<file path="config.mk">
export PLATFORM = ihp-sg13g2
export DESIGN_NAME = fht_stage_seq
export DESIGN_NICKNAME = d
export VERILOG_FILES = /design/src/rtl/fht_stage_seq.sv
export SDC_FILE = /design/constraint.sdc
export NUM_CORES = 1
export LEC_CHECK = 0
export BUFFER_PORTS_ARGS = -buffer_cell sg13g2_buf_2
export CORE_MARGIN = 20
export CORE_UTILIZATION = 63
export DETAILED_ROUTE_END_ITERATION = 10
export PLACE_DENSITY = 0.94
export SYNTH_ARGS = -nofsm -noshare
export SYNTH_HDL_FRONTEND = slang
export SYNTH_SLANG_ARGS = --single-unit
</file>
<file path="constraint.sdc">
create_clock -name iCLK -period 3.7 [get_ports iCLK]
set_input_delay 0.74 -clock iCLK [delete_from_list [all_inputs] [get_ports iCLK]]
set_output_delay 0.74 -clock iCLK [all_outputs]
set_load 0.02 [all_outputs]
</file>
<file path="src/rtl/fht_stage_seq.sv">
// Radix-2 FHT stage sequencer: issues x0/x1/x2 read addresses and the twiddle
// index for one butterfly per cycle, and replays the y0/y1 destinations
// D = RAM_LAT + BUT_LAT cycles later through a write-back shift register.
module fht_stage_seq #(
  parameter int N_LOG2  = 10,
  parameter int RAM_LAT = 1,
  parameter int BUT_LAT = 1
) (
  input  logic                      iCLK,
  input  logic                      iRESET,
  input  logic                      iSTART,
  output logic                      oBUSY,
  output logic                      oDONE,
  output logic [$clog2(N_LOG2)-1:0] oSTAGE,
  output logic                      oRD_EN,
  output logic                      oRD_BANK,
  output logic [N_LOG2-1:0]         oRD_ADDR_0,
  output logic [N_LOG2-1:0]         oRD_ADDR_1,
  output logic [N_LOG2-1:0]         oRD_ADDR_2,
  output logic [N_LOG2-2:0]         oROM_ADDR,
  output logic                      oWR_EN,
  output logic                      oWR_BANK,
  output logic [N_LOG2-1:0]         oWR_ADDR_0,
  output logic [N_LOG2-1:0]         oWR_ADDR_1
);

  localparam int D  = RAM_LAT + BUT_LAT;
  localparam int AW = N_LOG2;
  localparam int JW = N_LOG2 - 1;
  localparam int SW = $clog2(N_LOG2);
  localparam int DW = $clog2(D + 1);

  typedef logic [AW-1:0] addr_t;
  typedef enum logic [1:0] {IDLE, RUN, DRAIN} state_t;

  // One read-side butterfly record; entry 0 is the live read, entry D the write-back.
  typedef struct packed {
    addr_t a;
    addr_t b;
    logic  sb;   // stage bit of the read (also the read bank)
  } wb_t;

  state_t          state, nxt_state;
  logic [SW-1:0]   s, nxt_s;
  logic [JW-1:0]   j, nxt_j;
  logic [DW-1:0]   dcnt, nxt_dcnt;
  logic            done_n, rd_n;

  logic [D:0]      vld_pipe;
  wb_t             wb_pipe [0:D];
  addr_t           c_q;
  logic [JW-1:0]   rom_q;

  addr_t           half, jx, k, base, a_n, b_n, c_n;
  logic [JW-1:0]   rom_n;

  // Next-state logic: RUN walks j over N/2 butterflies, DRAIN waits D cycles
  // so the last writes of a stage land before the next stage reads that bank.
  always_comb begin
    nxt_state = state;
    nxt_s     = s;
    nxt_j     = j;
    nxt_dcnt  = dcnt;
    done_n    = 1'b0;
    case (state)
      IDLE: begin
        // oDONE still high means the transform just ended; hold off one cycle.
        if (iSTART && !oDONE) begin
          nxt_state = RUN;
          nxt_s     = '0;
          nxt_j     = '0;
        end
      end
      RUN: begin
        if (j == {JW{1'b1}}) begin
          nxt_state = DRAIN;
          nxt_dcnt  = '0;
        end else begin
          nxt_j = j + 1'b1;
        end
      end
      DRAIN: begin
        if (dcnt == DW'(D - 1)) begin
          nxt_j = '0;
          if (s == SW'(N_LOG2 - 1)) begin
            nxt_state = IDLE;
            nxt_s     = '0;
            done_n    = 1'b1;
          end else begin
            nxt_state = RUN;
            nxt_s     = s + 1'b1;
          end
        end else begin
          nxt_dcnt = dcnt + 1'b1;
        end
      end
      default: nxt_state = IDLE;
    endcase
  end

  assign rd_n = (nxt_state == RUN);

  // Butterfly addresses for the next cycle's (s, j), so outputs come straight from flops.
  always_comb begin
    half  = addr_t'(1) << nxt_s;
    jx    = addr_t'(nxt_j);
    k     = jx & (half - addr_t'(1));
    base  = ((jx >> nxt_s) << nxt_s) << 1;
    a_n   = base + k;
    b_n   = base + half + k;
    // Mirror partner of k within the group; wraps onto b at k = 0.
    c_n   = base + half + ((half - k) & (half - addr_t'(1)));
    rom_n = k[JW-1:0] << (JW - nxt_s);
  end

  // Control state register and status outputs.
  always_ff @(posedge iCLK) begin
    if (iRESET) begin
      state <= IDLE;
      s     <= '0;
      j     <= '0;
      dcnt  <= '0;
      oBUSY <= 1'b0;
      oDONE <= 1'b0;
    end else begin
      state <= nxt_state;
      s     <= nxt_s;
      j     <= nxt_j;
      dcnt  <= nxt_dcnt;
      oBUSY <= (nxt_state != IDLE);
      oDONE <= done_n;
    end
  end

  // Read registers plus the write-back delay line; idle slots carry zeros.
  always_ff @(posedge iCLK) begin
    if (iRESET) begin
      vld_pipe <= '0;
      c_q      <= '0;
      rom_q    <= '0;
      for (int i = 0; i <= D; i++) wb_pipe[i] <= '0;
    end else begin
      vld_pipe   <= {vld_pipe[D-1:0], rd_n};
      c_q        <= rd_n ? c_n   : '0;
      rom_q      <= rd_n ? rom_n : '0;
      wb_pipe[0] <= rd_n ? wb_t'{a: a_n, b: b_n, sb: nxt_s[0]} : '0;
      for (int i = 1; i <= D; i++) wb_pipe[i] <= wb_pipe[i-1];
    end
  end

  assign oSTAGE     = s;
  assign oRD_EN     = vld_pipe[0];
  assign oRD_BANK   = wb_pipe[0].sb;
  assign oRD_ADDR_0 = wb_pipe[0].a;
  assign oRD_ADDR_1 = wb_pipe[0].b;
  assign oRD_ADDR_2 = c_q;
  assign oROM_ADDR  = rom_q;
  assign oWR_EN     = vld_pipe[D];
  assign oWR_BANK   = vld_pipe[D] & ~wb_pipe[D].sb;
  assign oWR_ADDR_0 = wb_pipe[D].a;
  assign oWR_ADDR_1 = wb_pipe[D].b;

endmodule

</file>
<file path="ihp-sg13g2_excerpts/config.mk">
# From ihp-sg13g2/config.mk (excerpt)
# The design's config.mk overrides what is set with ?=.
export DONT_USE_CELLS += \
sg13g2_lgcp_1 \
sg13g2_sighold \
sg13g2_slgcp_1 \
sg13g2_dfrbp_2
export IO_PLACER_V ?= Metal2
export IO_PLACER_H ?= Metal3
export CORE_MARGIN ?= 17.5
export PLACE_DENSITY ?= 0.65
export MIN_ROUTING_LAYER    ?= Metal2
export MAX_ROUTING_LAYER    ?= Metal5
</file>
<file path="ihp-sg13g2_excerpts/tech.lef">
# From ihp-sg13g2/lef/sg13g2_tech.lef (excerpt)
LAYER Metal2
  TYPE ROUTING ;
  DIRECTION VERTICAL ;
  PITCH 0.48 ;
  WIDTH 0.20 ;
END Metal2
LAYER Metal3
  TYPE ROUTING ;
  DIRECTION HORIZONTAL ;
  PITCH 0.42 ;
  WIDTH 0.20 ;
END Metal3
LAYER Metal4
  TYPE ROUTING ;
  DIRECTION VERTICAL ;
  PITCH 0.48 ;
  WIDTH 0.20 ;
END Metal4
LAYER Metal5
  TYPE ROUTING ;
  DIRECTION HORIZONTAL ;
  PITCH 0.42 ;
  WIDTH 0.20 ;
END Metal5
# From ihp-sg13g2/lef/sg13g2_stdcell.lef (excerpt)
SITE CoreSite
  CLASS CORE ;
  SIZE 0.48 BY 3.78 ;
END CoreSite
</file>
<file path="ihp-sg13g2_excerpts/setRC.tcl">
# From ihp-sg13g2/setRC.tcl (excerpt)
# Resistance in kohm and capacitance in pF, per um of wire. Final timing uses extracted values instead.
set_layer_rc -layer Metal2 -resistance 2.53519E-03 -capacitance 1.69121E-04
set_layer_rc -layer Metal3 -resistance 1.54329E-03 -capacitance 1.82832E-04
set_layer_rc -layer Metal4 -resistance 6.31424E-04 -capacitance 1.66454E-04
set_layer_rc -layer Metal5 -resistance 6.84051E-04 -capacitance 8.57431E-05
set_wire_rc -signal -resistance 2.07259E-03 -capacitance 1.73072E-04
set_wire_rc -clock -resistance 2.48603E-03 -capacitance 1.44812E-04
</file>
<file path="ihp-sg13g2_excerpts/cells.lib">
/* An excerpt, not the whole library; the values are those that the flow read. Cells: for some kinds
   of gate, the type with the most instances after synthesis of the first run. Some cells of the
   worst setup path after layout of the first run are included. Delay tables are given for some arcs
   of that path, cut to the rows and columns near its slews and loads. Where several tables fit an
   arc's edges, the slowest sets its delay; tables that set no delay on this path are left out.
   Further tables are examples, with their first few index points only. Other cells, attributes and
   tables are omitted. */
/* ihp-sg13g2/lib/sg13g2_stdcell_typ_1p20V_25C.lib */
library (sg13g2_stdcell_typ_1p20V_25C) {
  delay_model : table_lookup;
  capacitive_load_unit (1,pf);
  leakage_power_unit : "1pW";
  time_unit : "1ns";
  voltage_unit : "1V";
  input_threshold_pct_fall : 50;
  input_threshold_pct_rise : 50;
  nom_temperature : 25;
  nom_voltage : 1.2;
  output_threshold_pct_fall : 50;
  output_threshold_pct_rise : 50;
  slew_lower_threshold_pct_fall : 20;
  slew_lower_threshold_pct_rise : 20;
  slew_upper_threshold_pct_fall : 80;
  slew_upper_threshold_pct_rise : 80;
  operating_conditions (sg13g2_stdcell_typ_1p20V_25C) {
    process : 1;
    temperature : 25;
    voltage : 1.2;
  }
  power_lut_template (POWER_7x7ds1) {
    variable_1 : input_transition_time;
    variable_2 : total_output_net_capacitance;
  }
  lu_table_template (TIMING_DELAY_7x7ds1) {
    variable_1 : input_net_transition;
    variable_2 : total_output_net_capacitance;
  }
  power_lut_template (passive_POWER_7x1ds1) {
    variable_1 : input_transition_time;
  }
  cell (sg13g2_a21oi_1) {
    area : 9.072;
    cell_leakage_power : 114.477;
    pin (Y) {
      direction : "output";
      function : "!((A1*A2)+B1)";
      max_capacitance : 0.3;
      timing () {
        related_pin : "A2";
        timing_sense : negative_unate;
        timing_type : combinational;
        cell_rise (TIMING_DELAY_7x7ds1) {
          index_1 ("0.0966, 0.174, 0.3294");
          index_2 ("0.001, 0.0234");
          values ( \
            "0.0831245, 0.219637", \
            "0.100136, 0.247476", \
            "0.12236, 0.296557" \
          );
        }
      }
    }
    pin (A1) {
      direction : "input";
      capacitance : 0.00301392;
      rise_capacitance : 0.00298592;
      fall_capacitance : 0.00304192;
    }
    pin (A2) {
      direction : "input";
      capacitance : 0.00304949;
      rise_capacitance : 0.00309582;
      fall_capacitance : 0.00300316;
    }
    pin (B1) {
      direction : "input";
      capacitance : 0.00287829;
      rise_capacitance : 0.0029488;
      fall_capacitance : 0.00280779;
    }
  }
  cell (sg13g2_a221oi_1) {
    area : 14.5152;
    pin (Y) {
      direction : "output";
      function : "!((A1*A2)+(B1*B2)+C1)";
      max_capacitance : 0.3;
      timing () {
        related_pin : "A1";
        timing_sense : negative_unate;
        timing_type : combinational;
        when : "(A2 * B1 * !B2 * !C1)";
        cell_rise (TIMING_DELAY_7x7ds1) {
          index_1 ("0.0966, 0.174");
          index_2 ("0.001, 0.0234");
          values ( \
            "0.135137, 0.3378", \
            "0.154811, 0.360753" \
          );
        }
      }
    }
    pin (A1) {
      direction : "input";
      capacitance : 0.00296655;
      rise_capacitance : 0.00294125;
      fall_capacitance : 0.00299185;
    }
    pin (A2) {
      direction : "input";
      capacitance : 0.00300247;
      rise_capacitance : 0.00305076;
      fall_capacitance : 0.00295419;
    }
    pin (B1) {
      direction : "input";
      capacitance : 0.00292453;
      rise_capacitance : 0.00291621;
      fall_capacitance : 0.00293285;
    }
    pin (B2) {
      direction : "input";
      capacitance : 0.00302059;
      rise_capacitance : 0.00308525;
      fall_capacitance : 0.00295594;
    }
    pin (C1) {
      direction : "input";
      capacitance : 0.0028559;
      rise_capacitance : 0.00293337;
      fall_capacitance : 0.00277843;
    }
  }
  cell (sg13g2_buf_1) {
    area : 7.2576;
    cell_leakage_power : 110.317;
    pin (X) {
      direction : "output";
      function : "A";
      max_capacitance : 0.3;
      timing () {
        related_pin : "A";
        timing_sense : positive_unate;
        timing_type : combinational;
        cell_fall (TIMING_DELAY_7x7ds1) {
          index_1 ("0.0966, 0.174, 0.3294");
          index_2 ("0.039, 0.0648");
          values ( \
            "0.177085, 0.234525", \
            "0.198522, 0.256115", \
            "0.229552, 0.287209" \
          );
        }
      }
      internal_power () {
        related_pin : "A";
        rise_power (POWER_7x7ds1) {
          index_1 ("0.0186, 0.0966");
          index_2 ("0.001, 0.0234");
          values ( \
            "0.00571442, 0.00612442", \
            "0.00544305, 0.00577911" \
          );
        }
      }
    }
    pin (A) {
      direction : "input";
      capacitance : 0.00226339;
      rise_capacitance : 0.00229273;
      fall_capacitance : 0.00223405;
    }
  }
  cell (sg13g2_dfrbpq_1) {
    area : 48.9888;
    cell_leakage_power : 510.516;
    pin (Q) {
      direction : "output";
      function : "IQ";
      max_capacitance : 0.3;
      timing () {
        related_pin : "CLK";
        timing_sense : non_unate;
        timing_type : rising_edge;
        cell_fall (TIMING_DELAY_7x7ds1) {
          index_1 ("0.0186, 0.0966");
          index_2 ("0.0234, 0.039, 0.0648, 0.108");
          values ( \
            "0.209118, 0.243731, 0.300859, 0.396453", \
            "0.246853, 0.281603, 0.338701, 0.434144" \
          );
        }
      }
    }
    pin (CLK) {
      direction : "input";
      capacitance : 0.00276968;
      rise_capacitance : 0.00296935;
      fall_capacitance : 0.00253673;
      internal_power () {
        rise_power (passive_POWER_7x1ds1) {
          index_1 ("0.0186, 0.0966");
          values ( \
            "0.0110468, 0.0106605" \
          );
        }
      }
    }
    pin (D) {
      direction : "input";
      capacitance : 0.00141962;
      rise_capacitance : 0.00140953;
      fall_capacitance : 0.00142972;
    }
    pin (RESET_B) {
      direction : "input";
      capacitance : 0.00508666;
      rise_capacitance : 0.00509659;
      fall_capacitance : 0.00507838;
    }
    ff (IQ,IQN) {
      clear : "RESET_B'";
      clocked_on : "CLK";
      next_state : "D";
    }
  }
  cell (sg13g2_nor2_1) {
    area : 7.2576;
    cell_leakage_power : 82.9235;
    pin (Y) {
      direction : "output";
      function : "!(A+B)";
      max_capacitance : 0.3;
    }
    pin (A) {
      direction : "input";
      capacitance : 0.00304068;
      rise_capacitance : 0.00301218;
      fall_capacitance : 0.00306918;
    }
    pin (B) {
      direction : "input";
      capacitance : 0.00291906;
      rise_capacitance : 0.00299277;
      fall_capacitance : 0.00284534;
    }
  }
  cell (sg13g2_nor2_2) {
    area : 10.8864;
    pin (Y) {
      direction : "output";
      function : "!(A+B)";
      max_capacitance : 0.3;
      timing () {
        related_pin : "A";
        timing_sense : negative_unate;
        timing_type : combinational;
        cell_rise (TIMING_DELAY_7x7ds1) {
          index_1 ("0.0966, 0.174");
          index_2 ("0.001, 0.0234, 0.039, 0.0648");
          values ( \
            "0.0627281, 0.136898, 0.183051, 0.258155", \
            "0.0745904, 0.16073, 0.209575, 0.286174" \
          );
        }
      }
    }
    pin (A) {
      direction : "input";
      capacitance : 0.00580332;
      rise_capacitance : 0.0057576;
      fall_capacitance : 0.00584904;
    }
    pin (B) {
      direction : "input";
      capacitance : 0.00560432;
      rise_capacitance : 0.00575112;
      fall_capacitance : 0.00545751;
    }
  }
  cell (sg13g2_o21ai_1) {
    area : 9.072;
    pin (Y) {
      direction : "output";
      function : "!((A1+A2)*B1)";
      max_capacitance : 0.3;
      timing () {
        related_pin : "A2";
        timing_sense : negative_unate;
        timing_type : combinational;
        cell_rise (TIMING_DELAY_7x7ds1) {
          index_1 ("0.0186, 0.0966");
          index_2 ("0.0234, 0.039");
          values ( \
            "0.216364, 0.323736", \
            "0.251992, 0.359716" \
          );
        }
      }
    }
    pin (A1) {
      direction : "input";
      capacitance : 0.00337155;
      rise_capacitance : 0.00346418;
      fall_capacitance : 0.00327892;
    }
    pin (A2) {
      direction : "input";
      capacitance : 0.0033406;
      rise_capacitance : 0.00352754;
      fall_capacitance : 0.00315366;
    }
    pin (B1) {
      direction : "input";
      capacitance : 0.00320963;
      rise_capacitance : 0.00329962;
      fall_capacitance : 0.00311964;
    }
  }
}
</file>
### Word-level counts from Yosys, hierarchy flattened

Memories as Yosys holds them, arrays and structs flattened.
Cells that the tools add are included.
Widths: inputs -> output; s select.

* $add $sub $neg: 10
* equality and inequality tests: 8
* shift operators: 4
* multiplexer cells: 24
* bitwise operators: 10
* reductions and logical operators: 8

Operator list (number)
* $mux 21: 4
* $add 10x10->10: 4
* $shl 9x32->9: 1
* $mux 9: 3
* $pmux 9 s3: 1
* $mux 4: 3
* $and 10x10->10: 1
* $and 9x10->10: 1
* $mux 2: 5
* $shl 1x4->10 const A: 1
* $shl 10x4->9: 1
* $shr 9x4->10: 1
* $sub 10x1->10 const B: 1
* $sub 10x10->10: 1
* $add 9x1->9 const B: 1
* $eq 9x9->1 const B: 1
* $pmux 4 s2: 1
* $eq 2x1->1 const B: 3
* $pmux 2 s3: 1
* $mux 1: 5
* $sub 4x4->5 const A: 1
* $add 4x1->4 const B: 1
* $eq 4x4->1 const B: 1
* $ne 2x2->1 const B: 2
* 13 further kinds: 19

* flip-flop bits (word level): 41
* RAM bits: 63
* input port bits: 3
* output and inout bits: 69
* word-level logic and storage cells: 74
* memories: 1

Memory list
* wb_pipe: depth 3, width 21, rd ports 3, clocked after Yosys merged registers in 0, wr ports 3, RTL line 50 `wb_t wb_pipe [0:D];`

### Depth between registers and ports, before layout

Gate-level depths: netlist of the first run.

* depth in word-level cells: 10
* mapped depth: 13
* mapped depth without buffers: 9

### Least setup slack after synthesis of the first run

No wires, ideal clock.

* kind: input to register
* from: in iSTART
* to: reg c_q[9], in the netlist oRD_ADDR_2[9]
* library setup time: 0.129 ns
* arrival time: 2.055 ns
* data required time: 3.571 ns
* path slack: 1.516 ns
* stages on the path: 12
* path buffers: 3
* cell sequence: nor2b_2 -> a22oi_1 -> buf_1 -> a21o_1 -> buf_2 -> nor3_1 -> o21ai_1 -> buf_1 -> a22oi_1 -> a21oi_1 -> a221oi_1 -> a21oi_1

* word-level cells in the longest chain between the ends: 9
* elaborated cells between the ends (all ways): 19
* classes of those cells: 4 x add/sub; 1 x eq/ne; 3 x shift; 6 x mux; 3 x bitwise; 2 x reduce/logical

Ends and longest elaborated chain
* start, declared: RTL line 11 `input logic iSTART,`
* $logic_and 1x1->1 (*): RTL line 68 `if (iSTART && !oDONE) begin`
* $mux 4: RTL line 68
* $pmux 4 s2: RTL line 65 `case (state)`
* $shl 1x4->10: RTL line 105 `half = addr_t'(1) << nxt_s;`
* $sub 10x1->10: RTL line 107, 112
* $and 9x10->10: RTL line 107 `k = jx & (half - addr_t'(1));`
* $sub 10x10->10: RTL line 112 `c_n = base + half + ((half - k) & (half - addr_t'(1)));`
* $and 10x10->10: RTL line 112
* $add 10x10->10: RTL line 112
* end signal, assigned: RTL line 144 `c_q <= rd_n ? c_n : '0;`
* end, declared: RTL line 51 `addr_t c_q;`

Mark *: on every way between the ends. The rest lies on a longest branch, timed or not.
A chain may end at the register's enable or synchronous reset.

### Cells and area after synthesis of the first run, for the excerpt's cell types

Instances and area
* dfrbpq_1: number 102, total area 4996.9 um^2
* buf_1: number 76, total area 551.6 um^2
* nor2_1: number 64, total area 464.5 um^2
* a21oi_1: number 57, total area 517.1 um^2
* o21ai_1: number 52, total area 471.7 um^2
* a221oi_1: number 18, total area 261.3 um^2
* nor2_2: number 2, total area 21.8 um^2
* other types (29): number 297, total area 2994.6 um^2
* all cells: number 668, total area 10279.4 um^2

### Worst setup path after layout of the first run, arc by arc

Loads are pin plus wire capacitance. Wire resistance can move a delay away from a plain table lookup.

* kind: register to register
* clock arrival at the launching flip-flop: 0.3352 ns

Arc by arc
* dfrbpq_1: arc CLK -> Q, edges rise -> fall, wire delay to the input 0.0000 ns, slew at the input 0.0356 ns, output load 0.0398 pF, cell delay 0.2531 ns, output arrival 0.5883 ns
* buf_1: arc A -> X, edges fall -> fall, wire delay to the input 0.0010 ns, slew at the input 0.1269 ns, output load 0.0402 pF, cell delay 0.1878 ns, output arrival 0.7771 ns
* nor2_2: arc A -> Y, edges fall -> rise, wire delay to the input 0.0004 ns, slew at the input 0.1296 ns, output load 0.0335 pF, cell delay 0.1777 ns, output arrival 0.9552 ns
* a22oi_1: arc A2 -> Y, edges rise -> fall, wire delay to the input 0.0001 ns, slew at the input 0.1602 ns, output load 0.0258 pF, cell delay 0.2177 ns, output arrival 1.1730 ns
* a21oi_1: arc A2 -> Y, edges fall -> rise, wire delay to the input 0.0004 ns, slew at the input 0.1770 ns, output load 0.0094 pF, cell delay 0.1560 ns, output arrival 1.3294 ns
* buf_1: arc A -> X, edges rise -> rise, wire delay to the input 0.0000 ns, slew at the input 0.1130 ns, output load 0.0375 pF, cell delay 0.1930 ns, output arrival 1.5224 ns
* buf_1: arc A -> X, edges rise -> rise, wire delay to the input 0.0004 ns, slew at the input 0.1584 ns, output load 0.0390 pF, cell delay 0.2097 ns, output arrival 1.7325 ns
* nor2_1: arc A -> Y, edges rise -> fall, wire delay to the input 0.0004 ns, slew at the input 0.1643 ns, output load 0.0049 pF, cell delay 0.0801 ns, output arrival 1.8130 ns
* o21ai_1: arc A2 -> Y, edges fall -> rise, wire delay to the input 0.0000 ns, slew at the input 0.0567 ns, output load 0.0298 pF, cell delay 0.2773 ns, output arrival 2.0903 ns
* a22oi_1: arc A1 -> Y, edges rise -> fall, wire delay to the input 0.0007 ns, slew at the input 0.3163 ns, output load 0.0163 pF, cell delay 0.2259 ns, output arrival 2.3170 ns
* a221oi_1: arc A1 -> Y, edges fall -> rise, wire delay to the input 0.0003 ns, slew at the input 0.1663 ns, output load 0.0095 pF, cell delay 0.2306 ns, output arrival 2.5478 ns
* o21ai_1: arc A2 -> Y, edges rise -> fall, wire delay to the input 0.0001 ns, slew at the input 0.1879 ns, output load 0.0132 pF, cell delay 0.1446 ns, output arrival 2.6925 ns
* o21ai_1: arc B1 -> Y, edges fall -> rise, wire delay to the input 0.0001 ns, slew at the input 0.1084 ns, output load 0.0031 pF, cell delay 0.0614 ns, output arrival 2.7540 ns

* arrival time: 2.7540 ns
* data required time: 3.9118 ns
* path slack: 1.1578 ns

==> reports/qor.csv, run 1 <==
stage,metric,value,unit
cts,CTS tree,done,
worst_setup_path,FF-to-FF Start,state[0],
cts,PostCTS Resize Cnt,0,
worst_setup_path,Crit. End Element,flop,
timing,max-fanout violation count,1,
synth,top-count cell post-synth,dfrbpq_1,
worst_setup_path,RR Endpoint,wb_pipe[0][5],
timing,final slew viol count,0,
place,DP HPWL,16430,microns
cts,H-tree depth,4,
synth,Synth area leader,dfrbpq_1,
synth,Yosys reg bits,102,
cells_and_area,layout net count,804,
cells_and_area,final core utilization,0.7294,
floorplan,Well Taps,0,
floorplan,Die X,167.7,microns
synth,ranking of synthesized cells by area,"dfrbpq_1 (49%), buf_1 (5.4%), a21oi_1 (5.0%), nor2b_1 (4.7%), o21ai_1 (4.6%)",
worst_setup_path,Critical Path AT,2.75,ns
status,violations in the final reports,max-fanout violations,
worst_setup_path,CP startpoint,state[0],
timing,hold slack,0.2582,ns
cells_and_area,fraction of layout cells with a size suffix above 1,0.1273,
timing,fin worst setup slack,1.158,ns
synth,Synth top cells by count,"dfrbpq_1 (102), buf_1 (76), nor2_1 (64)",
timing,min cycle time layout,2.542,ns
timing,worst relative slew slack,0.7989,
route,Top Metal Used,Metal5,
timing,setup TNS,0,ns
floorplan,Initial Utilization,0.6479,
pwr,leakage power,336.9,nW
route,ANT nets after route,0,
synth,register area share after synthesis,0.4861,
worst_setup_path,r2r worst-path depth,12,
synth,Synth Instances,668,
cts,"Hold-fix buffers, CTS",0,
min_path,Hold WC Path Type,flop to flop,
synth,Compound-Gate Fraction of Synth Area,0.1632,
floorplan,Cell Rows,33,
route,vias,5285,
cells_and_area,post-route design area,0.01157,sq mm
place,PortBufs,71,
cts,Num CTS Buffers,17,
global_routing,first-pass GRT wire length,33220,microns
route,drt drc,0,
route,DRT Metal2 WL,10430,microns
worst_setup_path,Critical Path Start Type,flop,
min_path,hold path cells,1,
cts,Clock Latency Late Sink,0.34,ns
cells_and_area,ANT cells,0,
floorplan,die area,0.02814,sq mm
cells_and_area,area grow syn2layout,12.58,%
synth,mux contribution to synthesized area,0.01589,
floorplan,die height,167.7,microns
floorplan,Boundary Pins,72,
place,pre-CTS setup slack,0.8980,ns
place,routability-driven placement congestion ratio,0.5502,
timing,unrepaired setup endpoints after global routing,false,
timing,Final Hold Violating Endpoints,0,
cts,clock transition at the registers of the reported paths,0.04,ns
timing,Fmax,393.4,MHz
route,Avg WL per Cell,26.51,microns
global_routing,total gr overflow,0,
place,placed cell count,782,
synth,largest family of logic cells by synthesized area,simple AND/OR/NAND/NOR gates,
route,Metal4 wire len,2334,microns
timing,crit share post-route,0.6871,
synth,Synth cell types,36,
synth,Netlist Area Pre-Place,0.01028,sq mm
cts,Clock Path Buffers,2,
pwr,worst vdd ir,1.326,mV
route,Metal3 routed WL,8589,microns
route,Initial DRT Pass Iterations,4,
global_routing,initial antenna violation count,0,
synth,yosys warns,2,
place,Placement Cell Area,0.01113,sq mm
global_routing,vias in the first global route,4979,
cells_and_area,final std cells w/o fill,809,
timing,skew final,0.009572,ns
worst_setup_path,r2r setup slk,1.16,ns
floorplan,core area,0.01587,sq mm
timing,worst slew pin tran,0.5044,ns
flow_run,max_cap viols,0,
synth,post-synth top area share,0.4861,
cts,Post-CTS Setup Bufs,0,
route,vias per cell,6.533,
worst_setup_path,crit path capture,wb_pipe[0][5],
cts,clock sink total,102,
synth,Mapped Avg Cell Area,15.39,sq um
route,Routed WL,21450,microns
timing,# setup viols final,0,
pwr,pwr dens,188.6,mW/mm^2
worst_setup_path,Critical Path Fanout Max,8,
worst_setup_path,WP data required,3.91,ns
synth,Post-synth top flop,dfrbpq_1,
worst_setup_path,WS Path Type,flop to flop,
synth,XOR/XNOR share of the synthesized area,0.009884,
global_routing,Total GRT Usage,0.1024,
cts,root buffer cell,buf_4,
synth,simple-gate share of the synthesized area,0.2332,
pwr,Overall Power,2.183,mW
global_routing,largest net degree at the start of global routing,17,
status,status,"complete, but fails checks",
route,Initial DRC Count,418,
## worst min-delay path by stage
stage | slack, ns | endpoint | from
5_1_grt | 0.26 | wb_pipe[0][42] | wb_pipe[0][21]
3_5_place_dp | 0.25 | wb_pipe[0][42] | wb_pipe[0][21]
2_1_floorplan | 0.25 | vld_pipe[2] | vld_pipe[1]
3_3_place_gp | 0.25 | wb_pipe[0][48] | wb_pipe[0][27]
4_1_cts | 0.26 | wb_pipe[0][55] | wb_pipe[0][34]
6_report | 0.26 | wb_pipe[0][42] | wb_pipe[0][21]
## critical path, cell delays in order (launching register included)
cell and delay, ns:
dfrbpq_1 0.25, buf_1 0.19, nor2_2 0.18, a22oi_1 0.22, a21oi_1 0.16, buf_1 0.19
buf_1 0.21, nor2_1 0.08, o21ai_1 0.28, a22oi_1 0.23, a221oi_1 0.23, o21ai_1 0.14
o21ai_1 0.06
## flip-flops by register name (all words and copies together), names as in the netlist
register,count
wb_pipe,63
dcnt,2
state,2
oBUSY,1
oSTAGE,4
j,9
vld_pipe,2
oDONE,1
oROM_ADDR,9
oRD_ADDR_2,9
## power by group
part	total (mW)	switching (mW)	internal, mW
Clock	0.601	0.266	0.335
Sequential	1.50	0.00410	1.50
Combinational	0.0762	0.0558	0.0203
Total	2.18	0.326	1.86
## kinds of logic (layout without fill, tap and decap cells)
family,count (synthesis),in the layout
XOR/XNOR,7,7
other,1,102
flip-flops,102,102
multiplexers,9,9
AND/OR/NAND/NOR,266,266
AO/OA/AOI/OAI,164,164
buffers and inverters,119,159
## cell usage in the layout, fill, tap and decap left out, types with 17 or more instances in the layout
cell,count
dfrbpq_1,102
tiehi,102
buf_2,71
nor2_1,64
a21oi_1,57
nor2b_1,53
o21ai_1,52
buf_1,41
nand2_1,39
inv_1,30
a22oi_1,25
a221oi_1,18
nand3_1,17
## per-layer routing
layer	up-vias	global-route usage
Metal5	-	0
Metal4	16	0.01439
Metal3	400	0.1433
Metal2	2364	0.2695
Metal1	2505	-
## area by class of cell
cell class | instances | area, sq um
tie cells | 102 | 740.3
fillers | 688 | 4293
clock inverters | 10 | 54.43
multi-input cells | 446 | 4340
clock buffers | 17 | 391.9
repair buffers | 112 | 941.7
inverters | 20 | 108.9
flip-flops and latches | 102 | 4997
(Power assumes the default switching activity.)
==> run 2, diff against run 1 <==
--- a/config.mk
+++ b/config.mk
@@ -7,9 +7,9 @@
 export LEC_CHECK = 0
 export BUFFER_PORTS_ARGS = -buffer_cell sg13g2_buf_2
 export CORE_MARGIN = 20
-export CORE_UTILIZATION = 63
+export CORE_UTILIZATION = 53
 export DETAILED_ROUTE_END_ITERATION = 10
-export PLACE_DENSITY = 0.94
+export PLACE_DENSITY = 0.84
 export SYNTH_ARGS = -nofsm -noshare
 export SYNTH_HDL_FRONTEND = slang
 export SYNTH_SLANG_ARGS = --single-unit
==> constraint.sdc (replaced) <==
create_clock -name iCLK -period 2.21 [get_ports iCLK]
set_input_delay 0.442 -clock iCLK [delete_from_list [all_inputs] [get_ports iCLK]]
set_output_delay 0.442 -clock iCLK [all_outputs]
set_load 0.02 [all_outputs]
==> run 2 against run 1 <==
The flow still finishes with violations (max-fanout violations). Clock skew rose by 0.0083 ns. Critical path depth fell by 1. First-iteration DRC count fell by 4.8%. Maximum frequency rose by 21%. Worst hold slack got worse by 0.0022 ns. Routed wire length rose by 3.1%. Clock-buffer cell count did not move. Total power rose by 98%. Non-clock buffer count rose by 42. Largest power group unchanged.
==> reports/qor.csv, run 2 (same netlist as run 1, synthesis figures left out) <==
stage,metric,value,unit,change
timing,max-fanout violation count,1,,unchanged
worst_setup_path,CP max stage cell,dfrbpq_1,,
floorplan,die area,0.03214,sq mm,+14%
place,placed cell count,817,,+4.5%
timing,worst relative slew slack,0.8692,,+0.07033
floorplan,Well Taps,0,,unchanged
cells_and_area,final core utilization,0.6496,,-0.07989
cells_and_area,area grow syn2layout,19.27,%,
global_routing,first-pass GRT wire length,34270,microns,+3.2%
worst_setup_path,Crit. End Element,flop,,
global_routing,total gr overflow,0,,unchanged
pwr,worst vdd ir,5.205,mV,+290%
floorplan,core area,0.01888,sq mm,+19%
worst_setup_path,Critical Path Fanout Max,8,,unchanged
worst_setup_path,Critical Path AT,2.27,ns,-0.48 ns
floorplan,Boundary Pins,72,,unchanged
timing,worst slew pin tran,0.3280,ns,-0.1763 ns
global_routing,vias in the first global route,5142,,+3.3%
timing,final slew viol count,0,,unchanged
cts,clock transition at the registers of the reported paths,0.03,ns,about the same
route,Metal3 routed WL,9017,microns,+5.0%
min_path,Hold WC Path Type,flop to flop,,
worst_setup_path,WS Path Type,flop to flop,,
cells_and_area,Largest register FFs,63,,unchanged
cts,Clock Latency Late Sink,0.30,ns,-0.04 ns
global_routing,initial antenna violation count,0,,unchanged
worst_setup_path,"Cell Chain, Critical Path",nor2b_2 -> buf_1 -> nand2_1 -> buf_1 -> a21oi_1 -> and2_2 -> buf_1 -> a21oi_1 -> a221oi_1 -> o21ai_1 -> o21ai_1,,
timing,skew final,0.01787,ns,+0.008294 ns
cts,H-tree depth,4,,unchanged
route,ANT nets after route,0,,unchanged
global_routing,largest net degree at the start of global routing,17,,unchanged
floorplan,Die X,179.3,microns,+6.9%
cells_and_area,final std cells w/o fill,851,,+5.2%
timing,crit share post-route,0.9531,,+0.2660
place,DP HPWL,16940,microns,+3.1%
route,drt drc,0,,unchanged
cts,CTS tree,done,,
cells_and_area,Largest Register,wb_pipe,,
route,Metal4 wire len,1817,microns,-22%
status,status,"complete, but fails checks",,
worst_setup_path,Critical Path Start Type,flop,,
worst_setup_path,Crit path top cell by count,buf_1,,
global_routing,Total GRT Usage,0.09431,,-0.008142
cts,clock sink total,102,,unchanged
cells_and_area,most frequent cells in the layout,"dfrbpq_1 (102), tiehi (102), buf_1 (79), buf_2 (74), nor2_1 (63)",,
route,vias,5316,,+0.59%
cells_and_area,ANT cells,0,,unchanged
place,PortBufs,71,,unchanged
worst_setup_path,largest stage delay on the critical path,0.26,ns,-0.02 ns
floorplan,Initial Utilization,0.5446,,-0.1033
floorplan,Cell Rows,36,,+9.1%
status,violations in the final reports,max-fanout violations,,
route,Routed WL,22120,microns,+3.1%
route,vias per cell,6.247,,-4.4%
floorplan,die height,179.3,microns,+6.9%
cts,Clock Path Buffers,2,,unchanged
worst_setup_path,CP top delay family,compound AO/OA/AOI/OAI gates,,
route,Avg WL per Cell,26.00,microns,-2.0%
place,routability-driven placement congestion ratio,0.5155,,-6.3%
timing,Final Hold Violating Endpoints,0,,unchanged
worst_setup_path,WP data required,2.37,ns,-1.54 ns
cts,root buffer cell,buf_8,,
timing,Fmax,474.8,MHz,+21%
flow_run,max_cap viols,0,,unchanged
route,DRT Metal2 WL,11220,microns,+7.6%
cells_and_area,layout net count,846,,+5.2%
pwr,leakage power,485.0,nW,+44%
timing,# setup viols final,0,,unchanged
cts,Num CTS Buffers,17,,unchanged
cells_and_area,fraction of layout cells with a size suffix above 1,0.1304,,+0.003117
route,Initial DRC Count,398,,-4.8%
worst_setup_path,Worst Path Buf+Inv,3,,unchanged
route,Initial DRT Pass Iterations,4,,unchanged
timing,min cycle time layout,2.106,ns,-0.4359 ns
pwr,pwr dens,351.7,mW/mm^2,+87%
timing,unrepaired setup endpoints after global routing,true,,
run 2: worst register-to-register path, stage by stage (launching register included):
cell and delay (ns):
dfrbpq_1 0.26, nor2b_2 0.21, buf_1 0.16, nand2_1 0.12
buf_1 0.12, a21oi_1 0.14, and2_2 0.21, buf_1 0.18
a21oi_1 0.12, a221oi_1 0.23, o21ai_1 0.16, o21ai_1 0.08
run 2: power breakdown:
| group | internal, mW | switching [mW] |
|---|---|---|
| Clock | 1.10 | 0.557 |
| Combinational | 0.0370 | 0.0960 |
| Sequential | 2.52 | 0.00748 |
run 2: repair_timing:
action                     CTS  global route
setup buffers                0             7
setup endpoints to repair    0            21
hold endpoints to repair     0             0
gates resized for setup      0             4
hold buffers                 0             0
run 2: cell type report:
class                           count  area [sq um]
Clock inverter                     10         54.43
Multi-Input combinational cell    446          4353
Sequential cell                   102          4997
Tie cell                          102         740.3
Clock buffer                       17         749.3
Inverter                           20         108.9
Fill cell                         943          6615
Timing Repair Buffer              154          1259
run 2: final timing paths:
path | start | end | slack, ns | cells after the start
worst max register to register | state[1] | oRD_ADDR_2[4] | 0.10 | 11
worst min-delay path | wb_pipe[0][38] | wb_pipe[0][59] | 0.26 | 1
worst max-delay path | state[1] | oRD_ADDR_2[4] | 0.10 | 11
worst min register to register | wb_pipe[0][38] | wb_pipe[0][59] | 0.26 | 1
run 2: stage by stage:
step / cell area, sq um / total power [mW] / hold WS, ns / setup TNS, ns / setup WS [ns]
6_report: 12260 / 4.313 / 0.2560 / 0 / 0.1037
5_1_grt: 12260 / 4.432 / 0.2530 / -0.03554 / -0.02526
4_1_cts: 12190 / 4.339 / 0.2540 / 0 / 0.04757
3_5_place_dp: 11390 / 2.674 / 0.2483 / 0 / 0.03507
3_3_place_gp: 11390 / 2.671 / 0.2475 / 0 / 0.1062
2_1_floorplan: 11010 / 2.642 / 0.2464 / 0 / 0.3237
run 2: layer usage:
metal	GRT usage	part of all wire	up-vias
Metal3	0.1358	0.41	335
Metal1	-	-	2591
Metal2	0.2499	0.51	2379
Metal5	0	0.0032	-
Metal4	0.005414	0.082	11
